--- config.mk ---
export PLATFORM = asap7
export DESIGN_NAME = multicycle_ctrl
export DESIGN_NICKNAME = d
export VERILOG_FILES = /design/src/rtl/mips_pkg.sv /design/src/rtl/multicycle_ctrl.sv
export SDC_FILE = /design/constraint.sdc
export NUM_CORES = 1
export LEC_CHECK = 0
export BUFFER_PORTS_ARGS = -buffer_cell BUFx2_ASAP7_75t_R
export CORE_MARGIN = 1.5
export CORE_UTILIZATION = 50
export CORNER = WC
export CTS_BUF_LIST = BUFx4_ASAP7_75t_R BUFx8_ASAP7_75t_R
export DETAILED_ROUTE_END_ITERATION = 12
export PLACE_DENSITY = 0.79
export REMOVE_ABC_BUFFERS = 1
export SLEW_MARGIN = 20
export SYNTH_ARGS = -nofsm -noshare
export SYNTH_HDL_FRONTEND = slang
export SYNTH_SLANG_ARGS = --single-unit
--- constraint.sdc ---
# times in ps, capacitances in fF
create_clock -name clk -period 470 [get_ports clk]
set_input_delay 94 -clock clk [delete_from_list [all_inputs] [get_ports clk]]
set_output_delay 94 -clock clk [all_outputs]
set_load 0.5 [all_outputs]
--- src/rtl/mips_pkg.sv ---
// Shared encodings for the multicycle MIPS controller: opcodes, FSM states, mux/ALU select codes.
// Pure declarations; no logic or timing of its own.
package mips_pkg;

  localparam logic [5:0] OP_LW    = 6'b100011;
  localparam logic [5:0] OP_SW    = 6'b101011;
  localparam logic [5:0] OP_ADDI  = 6'b001000;
  localparam logic [5:0] OP_BEQ   = 6'b000100;
  localparam logic [5:0] OP_RTYPE = 6'b000000;
  localparam logic [5:0] OP_J     = 6'b000010;

  typedef enum logic [3:0] {
    S_FETCH  = 4'd0,
    S_DECODE = 4'd1,
    S_MEMADR = 4'd2,
    S_MEMRD  = 4'd3,
    S_MEMWB  = 4'd4,
    S_MEMWR  = 4'd5,
    S_EXEC   = 4'd6,
    S_ALUWB  = 4'd7,
    S_BRANCH = 4'd8,
    S_ADDIEX = 4'd9,
    S_ADDIWB = 4'd10,
    S_JUMP   = 4'd11,
    S_FAULT  = 4'd12
  } state_t;

  localparam logic [1:0] ALUOP_ADD   = 2'b00;
  localparam logic [1:0] ALUOP_SUB   = 2'b01;
  localparam logic [1:0] ALUOP_FUNCT = 2'b10;

  localparam logic [1:0] SRCB_REGB   = 2'b00;
  localparam logic [1:0] SRCB_FOUR   = 2'b01;
  localparam logic [1:0] SRCB_IMM    = 2'b10;
  localparam logic [1:0] SRCB_IMM_SH = 2'b11;

  localparam logic [1:0] PCSRC_ALU    = 2'b00;
  localparam logic [1:0] PCSRC_ALUOUT = 2'b01;
  localparam logic [1:0] PCSRC_JUMP   = 2'b10;

  typedef struct packed {
    logic       pc_write;
    logic       pc_write_cond;
    logic       i_or_d;
    logic       mem_read;
    logic       mem_write;
    logic       ir_write;
    logic       mem_to_reg;
    logic       alu_src_a;
    logic       reg_write;
    logic       reg_dst;
    logic [1:0] alu_op;
    logic [1:0] alu_src_b;
    logic [1:0] pc_source;
    logic       instr_done;
  } ctrl_t;

  // States that stall on mem_ready and therefore run the timeout counter.
  function automatic logic is_wait_state(state_t s);
    return (s == S_FETCH) || (s == S_MEMRD) || (s == S_MEMWR);
  endfunction

endpackage

--- src/rtl/multicycle_ctrl.sv ---
// Multicycle MIPS main control FSM; datapath controls decode combinationally from state and mem_ready (0 latency).
// Backpressure: mem_ready stalls FETCH/MEMRD/MEMWR; a stall reaching TO_CYCLES enters a sticky FAULT.
module multicycle_ctrl
  import mips_pkg::*;
#(
  parameter int TO_CYCLES = 16
) (
  input  logic       clk,
  input  logic       rst_n,
  input  logic [5:0] opcode,
  input  logic       mem_ready,
  output logic       PCWrite,
  output logic       PCWriteCond,
  output logic       IorD,
  output logic       MemRead,
  output logic       MemWrite,
  output logic       IRWrite,
  output logic       MemtoReg,
  output logic       ALUSrcA,
  output logic       RegWrite,
  output logic       RegDst,
  output logic [1:0] ALUOp,
  output logic [1:0] ALUSrcB,
  output logic [1:0] PCSource,
  output logic [3:0] state,
  output logic       instr_done,
  output logic       fault
);

  localparam logic [4:0] WAIT_LIMIT = 5'(TO_CYCLES - 1);

  state_t     cur_state;
  state_t     next_state;
  logic [4:0] wait_cnt;
  logic       wait_expired;
  logic       fetch_rdy;
  ctrl_t      ctrl;

  assign wait_expired = (wait_cnt == WAIT_LIMIT);

  // Fetch write gating is also held off by reset so no PC/IR write escapes while rst_n is low.
  assign fetch_rdy = mem_ready & rst_n;

  always_ff @(posedge clk or negedge rst_n) begin
    if (!rst_n) begin
      cur_state <= S_FETCH;
    end else begin
      cur_state <= next_state;
    end
  end

  // Counter restarts on every state change, so each wait state is entered with a clean count.
  always_ff @(posedge clk or negedge rst_n) begin
    if (!rst_n) begin
      wait_cnt <= 5'd0;
    end else if (next_state != cur_state) begin
      wait_cnt <= 5'd0;
    end else if (is_wait_state(cur_state) && !mem_ready) begin
      wait_cnt <= wait_cnt + 5'd1;
    end
  end

  always_comb begin
    next_state = cur_state;
    case (cur_state)
      S_FETCH: begin
        if (mem_ready)         next_state = S_DECODE;
        else if (wait_expired) next_state = S_FAULT;
      end
      S_DECODE: begin
        case (opcode)
          OP_LW, OP_SW: next_state = S_MEMADR;
          OP_RTYPE:     next_state = S_EXEC;
          OP_BEQ:       next_state = S_BRANCH;
          OP_ADDI:      next_state = S_ADDIEX;
          OP_J:         next_state = S_JUMP;
          default:      next_state = S_FAULT;
        endcase
      end
      S_MEMADR: begin
        if (opcode == OP_LW)      next_state = S_MEMRD;
        else if (opcode == OP_SW) next_state = S_MEMWR;
        else                      next_state = S_FAULT;
      end
      S_MEMRD: begin
        if (mem_ready)         next_state = S_MEMWB;
        else if (wait_expired) next_state = S_FAULT;
      end
      S_MEMWB:  next_state = S_FETCH;
      S_MEMWR: begin
        if (mem_ready)         next_state = S_FETCH;
        else if (wait_expired) next_state = S_FAULT;
      end
      S_EXEC:   next_state = S_ALUWB;
      S_ALUWB:  next_state = S_FETCH;
      S_BRANCH: next_state = S_FETCH;
      S_ADDIEX: next_state = S_ADDIWB;
      S_ADDIWB: next_state = S_FETCH;
      S_JUMP:   next_state = S_FETCH;
      S_FAULT:  next_state = S_FAULT;
      default:  next_state = S_FAULT;
    endcase
  end

  always_comb begin
    ctrl = '0;
    case (cur_state)
      S_FETCH: begin
        ctrl.mem_read  = 1'b1;
        ctrl.alu_src_b = SRCB_FOUR;
        ctrl.ir_write  = fetch_rdy;
        ctrl.pc_write  = fetch_rdy;
      end
      S_DECODE: begin
        ctrl.alu_src_b = SRCB_IMM_SH;
      end
      S_MEMADR: begin
        ctrl.alu_src_a = 1'b1;
        ctrl.alu_src_b = SRCB_IMM;
      end
      S_MEMRD: begin
        ctrl.mem_read = 1'b1;
        ctrl.i_or_d   = 1'b1;
      end
      S_MEMWB: begin
        ctrl.reg_write  = 1'b1;
        ctrl.mem_to_reg = 1'b1;
        ctrl.instr_done = 1'b1;
      end
      S_MEMWR: begin
        ctrl.mem_write  = 1'b1;
        ctrl.i_or_d     = 1'b1;
        ctrl.instr_done = mem_ready;
      end
      S_EXEC: begin
        ctrl.alu_src_a = 1'b1;
        ctrl.alu_op    = ALUOP_FUNCT;
      end
      S_ALUWB: begin
        ctrl.reg_write  = 1'b1;
        ctrl.reg_dst    = 1'b1;
        ctrl.instr_done = 1'b1;
      end
      S_BRANCH: begin
        ctrl.alu_src_a     = 1'b1;
        ctrl.alu_op        = ALUOP_SUB;
        ctrl.pc_write_cond = 1'b1;
        ctrl.pc_source     = PCSRC_ALUOUT;
        ctrl.instr_done    = 1'b1;
      end
      S_ADDIEX: begin
        ctrl.alu_src_a = 1'b1;
        ctrl.alu_src_b = SRCB_IMM;
      end
      S_ADDIWB: begin
        ctrl.reg_write  = 1'b1;
        ctrl.instr_done = 1'b1;
      end
      S_JUMP: begin
        ctrl.pc_write   = 1'b1;
        ctrl.pc_source  = PCSRC_JUMP;
        ctrl.instr_done = 1'b1;
      end
      default: ctrl = '0;
    endcase
  end

  assign PCWrite     = ctrl.pc_write;
  assign PCWriteCond = ctrl.pc_write_cond;
  assign IorD        = ctrl.i_or_d;
  assign MemRead     = ctrl.mem_read;
  assign MemWrite    = ctrl.mem_write;
  assign IRWrite     = ctrl.ir_write;
  assign MemtoReg    = ctrl.mem_to_reg;
  assign ALUSrcA     = ctrl.alu_src_a;
  assign RegWrite    = ctrl.reg_write;
  assign RegDst      = ctrl.reg_dst;
  assign ALUOp       = ctrl.alu_op;
  assign ALUSrcB     = ctrl.alu_src_b;
  assign PCSource    = ctrl.pc_source;
  assign instr_done  = ctrl.instr_done;
  assign state       = cur_state;
  assign fault       = (cur_state == S_FAULT);

endmodule

==> metrics.csv, run 1 <==
stage,metric,value,unit
setup_path,regToRegSetupSlack,1,ps
grt,top_usage_layer,M3,
floorplan,initial_core_util,53.30,%
setup_path,slowest_delay,102,ps
flow_run,max_cap_violations,0,
sta,min_period,474.1,ps
grt,grtUsagem3,15.41,%
clock_network,htreeDepth,1,
route,viasPerCell,6.701,
setup_path,worstSetupEndpointType,primary output,
yosys,yosys-top-cells-count,"AND3x1 (15), AND2x2 (12), OR3x1 (11)",
power_and_ir_drop,power.total,0.2098,mW
route,wl_per_cell,1.922,um
grt,grt.overflow.total,0,
clock_network,cts_inserted_buffers,3,
floorplan,ioPinCount,31,
clock_network,clockRootBuffer,BUFx4,
setup_path,startpoint_type,flop,
placed_design,placed_area,20.46,um2
yosys,synth_area_leaders,"DFFASRHQNx1 (21%), AND3x1 (8.0%), AND2x2 (6.4%), OR3x1 (5.8%), OA21x2 (4.3%)",
power_and_ir_drop,irDropWorstVdd,6.957,mV
floorplan,die_h,8.740,um
power_and_ir_drop,cellPowerDensity,9057,mW/mm2
setup_path,arrival,380,ps
final_layout,antenna_cells,0,
final_layout,syn2layout_area_growth,40.62,%
clock_network,clk_pin_slew,25,ps
sta,final-hold-violation-count,0,
setup_path,crit_chain,BUFx3 -> INVx2 -> BUFx4f -> AND2x4 -> AO21x1 -> AO21x1 -> BUFx3,
hold_path,hold_path_class,in2async,
floorplan,die_w,8.740,um
yosys,synth_warnings,1,
final_layout,post-route-util,74.95,%
route,vias,1635,
run_status,failed_checks,setup timing,
clock_network,numClockSinks,9,
yosys,synth_most_common_cell,AND3x1,
setup_path,slowest_stage,DFFASRHQNx1,
power_and_ir_drop,power_leakage,306.1,nW
sta,rsz0062_at_grt,yes,
yosys,synth_top_area_cell,DFFASRHQNx1,
grt,grt_max_degree,12,
run_status,status,"complete, but fails checks",
setup_path,worstSetupPathType,reg2out,
sta,timing.final.ws_setup,-4.127,ps
setup_path,crit_required,376,ps
grt,grt_pass1_vias,1505,
clock_network,cts_hold_buf,0,
yosys,synth_cell_types,33,
grt,grt_use_m4,1.809,%
sta,min_period_over_period,100.9,%
sta,skew,2.782,ps
yosys,synth_top_area_share,20.71,%
sta,drv_slew,0,
floorplan,die_area,76.39,um2
route,drc,0,
final_layout,fin_area,23.17,um2
floorplan,rows,20,
sta,relSlewSlack,73.67,%
placed_design,io_buffers,30,
yosys,ys_seq_area_share,20.71,%
route,drt_pass1_iterations,3,
grt,grt_pass1_wl,695,um
route,first_iter_violations,47,
yosys,syn_area_per_cell,0.1220,um2
yosys,dominantRegCellSynth,DFFASRHQNx1,
route,wl,469,um
setup_path,crit_fanout,7,
yosys,synth_seq_cells,9,
grt,globalRoutem2Util,13.50,%
final_layout,nFillCells,152,
grt,track_usage,6.922,%
clock_network,clock_latency,69,ps
final_layout,nets,214,
sta,setup_viol,1,
placed_design,gp_congestion,0.5230,
yosys,async_flop_share,100.0,%
yosys,synth.cell_area,16.48,um2
placed_design,post-dp-hpwl,325.7,um
floorplan,coreArea,30.91,um2
route,ant_nets,0,
clock_network,cts_tree,done,
final_layout,drive_above_1_share,57.35,%
clock_network,ctsLongestPathBuffers,2,
sta,fmax,2109,MHz
yosys,syn_inst,135,
sta,worstMarginPinSlew,84.25,ps
[layout by cell type (no fill, tap or decap), types with 2 or more instances in the layout]
cell type / count
OA31x2: 2
AOI21x1: 2
OA211x2: 4
XOR2x2: 4
AO32x1: 2
INVx2: 4
NOR2x1: 4
OA21x2: 7
OR3x1: 11
NOR3x1: 2
OAI21x1: 2
BUFx3: 11
BUFx6f: 5
INVx1: 5
AND4x1: 6
AOI211x1: 4
BUFx2: 52
BUFx4: 3
OR4x1: 2
AO21x1: 6
OR2x2: 3
DFFASRHQNx1: 9
TIEHIx1: 9
BUFx4f: 3
AND2x2: 10
AND3x1: 14
AND2x4: 2
NAND2x1: 4
NAND3x1: 2
[metal layers]
metal  vias up  routed length (um)
M2         852                 149
M6           0                   0
M7           -                   0
M1         614                   -
M4          21                  58
M3         148                 243
M5           0                  18
[final timing paths]
path                                    startpoint                      end  cells after the start
setup / recovery                state[3]$_DFF_PN0_                 RegWrite                      7
hold / removal                               rst_n  wait_cnt[2]$_DFFE_PN0P_                      1
setup reg to reg                state[2]$_DFF_PN0_  wait_cnt[2]$_DFFE_PN0P_                      7
hold reg to reg            wait_cnt[1]$_DFFE_PN0P_  wait_cnt[1]$_DFFE_PN0P_                      3
max in group asynchronous                    rst_n       state[1]$_DFF_PN0_                      1
min in group clk                         mem_ready       state[2]$_DFF_PN0_                      4
[worst max-delay path: cells and delay by family, from the launching register on]
family,cells,cell delay (ps)
and+or+nand+nor,1,35
AOI/OAI and AO/OA,2,57
buffers and inverters,4,116
DFF,1,102
[flip-flops by register name (all words and copies together), names as in the netlist]
register / cells
state: 4
wait_cnt: 5
[timing repair]
| action | CTS | global route |
|---|---|---|
| endpoints found under the setup margin | 14 | 13 |
| setup buffers | 14 | 8 |
| cloned | 0 | 0 |
| pin swaps | 6 | 7 |
| resized for setup | 17 | 10 |
[power breakdown]
group	internal, mW	leakage, nW	switching, mW	total, mW
Clock	0.00937	5.66	0.00756	0.0169
Combinational	0.0919	283	0.0763	0.168
Sequential	0.0207	17.7	0.00369	0.0244
[stage by stage]
stage          worst slack (ps)  cells  setup TNS (ps)  hold WS, ps
3_5_place_dp             -11.36    219          -25.26        104.4
5_1_grt                  -13.31    244          -60.92        25.84
3_3_place_gp             -2.506    219          -2.506        103.9
2_1_floorplan            -59.56    129          -264.2        65.75
6_report                 -4.127    244          -4.127        25.25
4_1_cts                  0.3131    237               0        26.55
[cell families after synthesis]
family	synth area share, %
AOI/OAI and AO/OA	25.49
xor gates and xnor gates	4.867
buffers and inverters	10.80
DFF	20.71
other	0.2655
and+or+nand+nor	37.88
[area by class of cell]
type / instances / area [um2] / area share, %
Clock buffer: 3 / 0.3062 / 1.322
Clock inverter: 1 / 0.05832 / 0.2517
Inverter: 9 / 0.4666 / 2.014
Multi-Input combinational cell: 102 / 11.53 / 49.78
Sequential cell: 9 / 3.412 / 14.73
Tap cell: 40 / 1.166 / 5.035
Tie cell: 9 / 0.3937 / 1.699
Timing Repair Buffer: 71 / 5.832 / 25.17
(Power assumes the default switching activity.)
==> run 2, diff against run 1 <==
Settings changed: BUFFER_PORTS_ARGS -buffer_cell BUFx2_ASAP7_75t_R to -buffer_cell BUFx4_ASAP7_75t_R.
==> run 2 against run 1 <==
Against the previous run: the flow still finishes with violations (setup timing); non-clock buffer count up 4; combinational power is 10% higher; die area unchanged.
==> metrics.csv, run 2 (synthesis results as in run 1) <==
stage,metric,value,unit,change
sta,final-hold-violation-count,0,,unchanged
route,wl,476,um,+1.5%
floorplan,die_h,8.740,um,unchanged
setup_path,timing.rr.start,state[2]$_DFF_PN0_,,
sta,relSlewSlack,69.09,%,-4.6 points
floorplan,rows,20,,unchanged
run_status,failed_checks,setup timing,,
grt,track_usage,7.340,%,+0.42 points
sta,worstMarginPinSlew,98.92,ps,+14.67 ps
floorplan,die_w,8.740,um,unchanged
sta,timing.final.ws_setup,-6.205,ps,-2.077 ps
setup_path,r2r-end,wait_cnt[2]$_DFFE_PN0P_,,
grt,grt_pass1_wl,736,um,+5.9%
power_and_ir_drop,irDropWorstVdd,6.205,mV,-11%
final_layout,antenna_cells,0,,unchanged
setup_path,worstSetupPathType,reg2reg,,
clock_network,clockRootBuffer,BUFx4,,
route,ant_nets,0,,unchanged
flow_run,max_cap_violations,0,,unchanged
final_layout,final_common_cell,BUFx2,,
setup_path,worstSetupEndpointType,flop,,
clock_network,ctsLongestPathBuffers,2,,unchanged
sta,min_period_over_period,101.3,%,+0.44 points
floorplan,ioPinCount,31,,unchanged
placed_design,gp_congestion,0.4973,,-4.9%
clock_network,cts_tree,done,,
final_layout,multi_input_area,11.62,um2,+0.76%
sta,min_period,476.2,ps,+2.077 ps
final_layout,top_register,wait_cnt,,
grt,grt.overflow.total,0,,unchanged
floorplan,coreArea,30.91,um2,unchanged
final_layout,ff_latch_area,3.412,um2,unchanged
setup_path,arrival,516,ps,+136 ps
route,vias,1636,,+0.061%
run_status,status,"complete, but fails checks",,
clock_network,clock_latency,66,ps,-3 ps
power_and_ir_drop,power_leakage,350.1,nW,+14%
setup_path,regToRegSetupSlack,-6,ps,-7 ps
clock_network,cts_hold_buf,0,,unchanged
final_layout,fin_area,24.48,um2,+5.7%
route,viasPerCell,6.597,,-1.6%
route,drt_pass1_iterations,3,,unchanged
final_layout,mostFrequentLayoutCells,"BUFx2 (32), BUFx4 (30), AND3x1 (12), OR3x1 (11)",,
route,first_iter_violations,31,,-34%
sta,setup_viol,3,,+2
setup_path,rr_worst_depth,7,,unchanged
floorplan,initial_core_util,53.30,%,unchanged
placed_design,post-dp-hpwl,348,um,+6.8%
clock_network,htreeDepth,1,,unchanged
setup_path,crit_chain,BUFx6f -> XOR2x2 -> AO21x1 -> AND4x1 -> OA31x2 -> AND5x2 -> OA211x2,,
sta,rsz0062_at_grt,yes,,
placed_design,io_buffers,30,,unchanged
power_and_ir_drop,cellPowerDensity,9319,mW/mm2,+2.9%
power_and_ir_drop,power.total,0.2281,mW,+8.7%
placed_design,placed_area,21.62,um2,+5.7%
sta,skew,2.060,ps,-0.7223 ps
setup_path,crit_required,510,ps,+134 ps
placed_design,place_inst,223,,+1.8%
sta,drv_slew,0,,unchanged
final_layout,syn2layout_area_growth,48.59,%,
setup_path,slowest_stage,DFFASRHQNx1,,
setup_path,startpoint_type,flop,,
grt,grt_max_degree,12,,unchanged
floorplan,die_area,76.39,um2,unchanged
route,drc,0,,unchanged
final_layout,stdcell_count,248,,+1.6%
final_layout,largest_reg_flops,5,,unchanged
final_layout,drive_above_1_share,59.13,%,+1.8 points
final_layout,nFillCells,148,,-2.6%
setup_path,slowest_delay,104,ps,about the same
hold_path,hold_path_class,in2async,,
clock_network,clk_pin_slew,21,ps,-4 ps
grt,grt_pass1_vias,1512,,+0.47%
sta,fmax,2100,MHz,-0.44%
route,wl_per_cell,1.919,um,-0.14%
setup_path,crit_fanout,6,,-1
clock_network,cts_inserted_buffers,3,,unchanged
clock_network,numClockSinks,9,,unchanged
final_layout,nets,218,,+1.9%
==> run 2: final cells by class <==
class	count	area share, %
tie cells	9	1.608
inverters	9	1.965
clock buffers	4	1.668
well taps	40	4.765
flip-flops and latches	9	13.94
repair buffers	75	28.59
multi-input cells	102	47.47
==> run 2: worst max-delay path by stage <==
stage,start,endpoint,cells past startpoint
floorplan,state[0]$_DFF_PN0_,wait_cnt[2]$_DFFE_PN0P_,6
global placement,state[1]$_DFF_PN0_,wait_cnt[2]$_DFFE_PN0P_,6
CTS,state[1]$_DFF_PN0_,instr_done,6
global route,state[1]$_DFF_PN0_,wait_cnt[2]$_DFFE_PN0P_,7
detailed placement,state[2]$_DFF_PN0_,wait_cnt[2]$_DFFE_PN0P_,7
finish,state[2]$_DFF_PN0_,wait_cnt[2]$_DFFE_PN0P_,7
==> run 2: stage by stage <==
stage          setup TNS, ps  util (%)  setup slack [ps]  hold WS (ps)
6_report              -12.85     79.20            -6.205         31.09
5_1_grt               -47.80     79.20            -10.34         29.62
4_1_cts               -7.689     76.46            -7.689         30.81
3_5_place_dp          -10.36     69.95            -6.111         101.4
3_3_place_gp               0     69.95             2.097         101.2
2_1_floorplan         -264.2         -            -59.56         65.75
==> run 2: worst max-delay path: cells and delay by family (launching register included) <==
| family | cells | cell delay, ps |
|---|---|---|
| xor+xnor | 1 | 60 |
| compound gates | 3 | 127 |
| simple gates | 2 | 112 |
| buf+inv | 1 | 44 |
| flops | 1 | 104 |
==> run 2: repair_timing <==
action / in CTS / in global routing
endpoints found under the hold margin: 0 / 0
setup buffers: 13 / 7
gates cloned: 1 / 0
setup endpoints to repair: 15 / 16
gates resized for setup: 14 / 14
pin swaps: 6 / 10
==> run 2: where the power goes <==
part	switching, mW	total [mW]	internal (mW)
clock	0.00592	0.0178	0.0118
sequential	0.00461	0.0254	0.0207
combinational	0.0784	0.185	0.106
==> run 2: layer usage <==
layer | track usage, % | up-vias | wire length (um)
M1 | - | 622 | -
M2 | 15.32 | 860 | 151
M3 | 16.31 | 134 | 252
M4 | 1.968 | 20 | 58
M5 | 1.804 | 0 | 14
M6 | 0 | 0 | 0
M7 | 0 | - | 0
==> run 3, diff against run 2 <==
Settings changed: SKIP_CTS_REPAIR_TIMING set to 1.
==> run 3 against run 2 <==
Against the previous run: global-route usage fell by 0.64 points; clock skew down 0.070 ps; utilization grew 0.71 points; first-iteration DRC count fell by 6.5%; fmax increased by 0.71%; flip-flop and latch count unchanged; sequential share of layout area down 0.12 points; via count increased by 1.8%; wire length is 1.3% higher; total power rose by 1.2%; the run still ends with setup timing unresolved; critical endpoint unchanged; setup slack gained 3.4 ps; sequential power is essentially flat.
==> metrics.csv, run 3 (synthesis results as in run 1) <==
stage,metric,value,unit,change
floorplan,die_area,76.39,um2,unchanged
final_layout,syn2layout_area_growth,49.92,%,
setup_path,worstSetupPathType,reg2reg,,
final_layout,drive_above_1_share,59.91,%,+0.77 points
setup_path,regToRegSetupSlack,-3,ps,+3 ps
sta,skew,1.990,ps,-0.07018 ps
sta,timing.final.ws_setup,-2.834,ps,+3.371 ps
clock_network,clk_pin_slew,21,ps,about the same
sta,setup_viol,3,,unchanged
final_layout,ff_latch_area,3.412,um2,unchanged
setup_path,crit_required,508,ps,about the same
final_layout,largest_reg_flops,5,,unchanged
clock_network,cts_tree,done,,
floorplan,die_w,8.740,um,unchanged
placed_design,io_buffers,30,,unchanged
sta,setup_tns,-5.399,ps,+7.447 ps
sta,relSlewSlack,69.74,%,+0.65 points
sta,drv_slew,0,,unchanged
sta,min_period,472.8,ps,-3.371 ps
clock_network,ctsLongestPathBuffers,2,,unchanged
setup_path,slowest_stage,DFFASRHQNx1,,
route,wl_per_cell,1.913,um,-0.35%
route,first_iter_violations,29,,-6.5%
hold_path,hold_path_class,in2async,,
floorplan,die_h,8.740,um,unchanged
sta,worstMarginPinSlew,96.85,ps,-2.067 ps
floorplan,coreArea,30.91,um2,unchanged
power_and_ir_drop,power_leakage,349.9,nW,about the same
route,drt_pass1_iterations,4,,+1
setup_path,startpoint_type,flop,,
final_layout,nFillCells,132,,-11%
placed_design,gp_congestion,0.4973,,unchanged
placed_design,dpl_worst_slack,-6.111,ps,unchanged
clock_network,htreeDepth,1,,unchanged
run_status,status,"complete, but fails checks",,
grt,track_usage,6.702,%,-0.64 points
route,vias,1666,,+1.8%
placed_design,post-dp-hpwl,348,um,unchanged
grt,grt.overflow.total,0,,unchanged
clock_network,numClockSinks,9,,unchanged
setup_path,crit_fanout,5,,-1
floorplan,rows,20,,unchanged
setup_path,worstSetupEndpointType,flop,,
floorplan,ioPinCount,31,,unchanged
placed_design,placed_area,21.62,um2,unchanged
power_and_ir_drop,cellPowerDensity,9349,mW/mm2,+0.32%
setup_path,rr_worst_depth,8,,+1
final_layout,top_register,wait_cnt,,
route,wl,482,um,+1.3%
setup_path,arrival,511,ps,-5 ps
final_layout,fin_area,24.70,um2,+0.89%
route,drc,0,,unchanged
power_and_ir_drop,irDropWorstVdd,6.425,mV,+3.6%
floorplan,initial_core_util,53.30,%,unchanged
setup_path,slowest_delay,100,ps,-4 ps
clock_network,clockRootBuffer,BUFx4,,
route,ant_nets,0,,unchanged
grt,grt_pass1_vias,1420,,-6.1%
grt,grt_pass1_wl,681,um,-7.5%
flow_run,max_cap_violations,0,,unchanged
clock_network,clock_latency,67,ps,about the same
route,viasPerCell,6.611,,+0.22%
sta,min_period_over_period,100.6,%,-0.72 points
final_layout,final_common_cell,BUFx2,,
final_layout,antenna_cells,0,,unchanged
sta,whs,29.86,ps,-1.225 ps
grt,grt_max_degree,15,,+3
sta,rsz0062_at_grt,yes,,
power_and_ir_drop,power.total,0.2309,mW,+1.2%
sta,fmax,2115,MHz,+0.71%
final_layout,mostFrequentLayoutCells,"BUFx2 (37), BUFx4 (31), AND3x1 (12), OR3x1 (11)",,
final_layout,nets,222,,+1.8%
clock_network,cts_inserted_buffers,3,,unchanged
setup_path,crit_chain,BUFx3 -> BUFx2 -> AND3x4 -> AO21x1 -> AND4x1 -> OA31x2 -> AND5x2 -> OA211x2,,
sta,final-hold-violation-count,0,,unchanged
run_status,failed_checks,setup timing,,
final_layout,multi_input_area,11.72,um2,+0.88%
==> run 3: cell types whose count changed in the layout (fill, tap and decap cells not counted) <==
cell | before | now
INVx4 | 1 | 0
BUFx4f | 4 | 3
AND3x4 | 1 | 2
AND3x2 | 2 | 1
BUFx3 | 6 | 7
BUFx2 | 32 | 37
INVx2 | 3 | 4
BUFx4 | 30 | 31
BUFx6f | 7 | 5
==> run 3: routing by layer <==
layer,up-vias,wire [um],global-route usage [%]
M1,630,-,-
M2,878,161,13.89
M3,138,248,14.88
M4,20,59,2.074
M5,0,12,1.476
M6,0,0,0
M7,-,0,0
==> run 3: critical path, delay by kind of cell, from the launching register on <==
family / cells / cell delay, ps
and+or+nand+nor: 3 / 147
AOI/OAI and AO/OA: 3 / 122
DFF: 1 / 100
buffers and inverters: 2 / 74
==> run 3: final timing paths <==
path / start / end
max: state[0]$_DFF_PN0_ / wait_cnt[2]$_DFFE_PN0P_
min: rst_n / state[3]$_DFF_PN0_
max reg2reg: state[0]$_DFF_PN0_ / wait_cnt[2]$_DFFE_PN0P_
min reg2reg: wait_cnt[1]$_DFFE_PN0P_ / wait_cnt[1]$_DFFE_PN0P_
max in group asynchronous: rst_n / state[1]$_DFF_PN0_
min in group clk: opcode[0] / state[0]$_DFF_PN0_
==> run 3: per-stage QoR <==
step / cells / utilization, %
3_5_place_dp: 223 / 69.95
2_1_floorplan: 129 / -
3_3_place_gp: 223 / 69.95
5_1_grt: 252 / 79.91
6_report: 252 / 79.91
4_1_cts: 227 / 71.27
==> run 3: final cells by class <==
type | count | area share [%]
multi-input combinational | 102 | 47.46
timing repair buffer | 79 | 28.93
sequential | 9 | 13.81
tap | 40 | 4.723
inverter | 9 | 1.830
clock buffer | 4 | 1.653
tie | 9 | 1.594
==> run 3: power breakdown <==
| group | switching [mW] | internal, mW |
|---|---|---|
| logic | 0.0785 | 0.109 |
| registers | 0.00468 | 0.0207 |
| clock network | 0.00621 | 0.0119 |
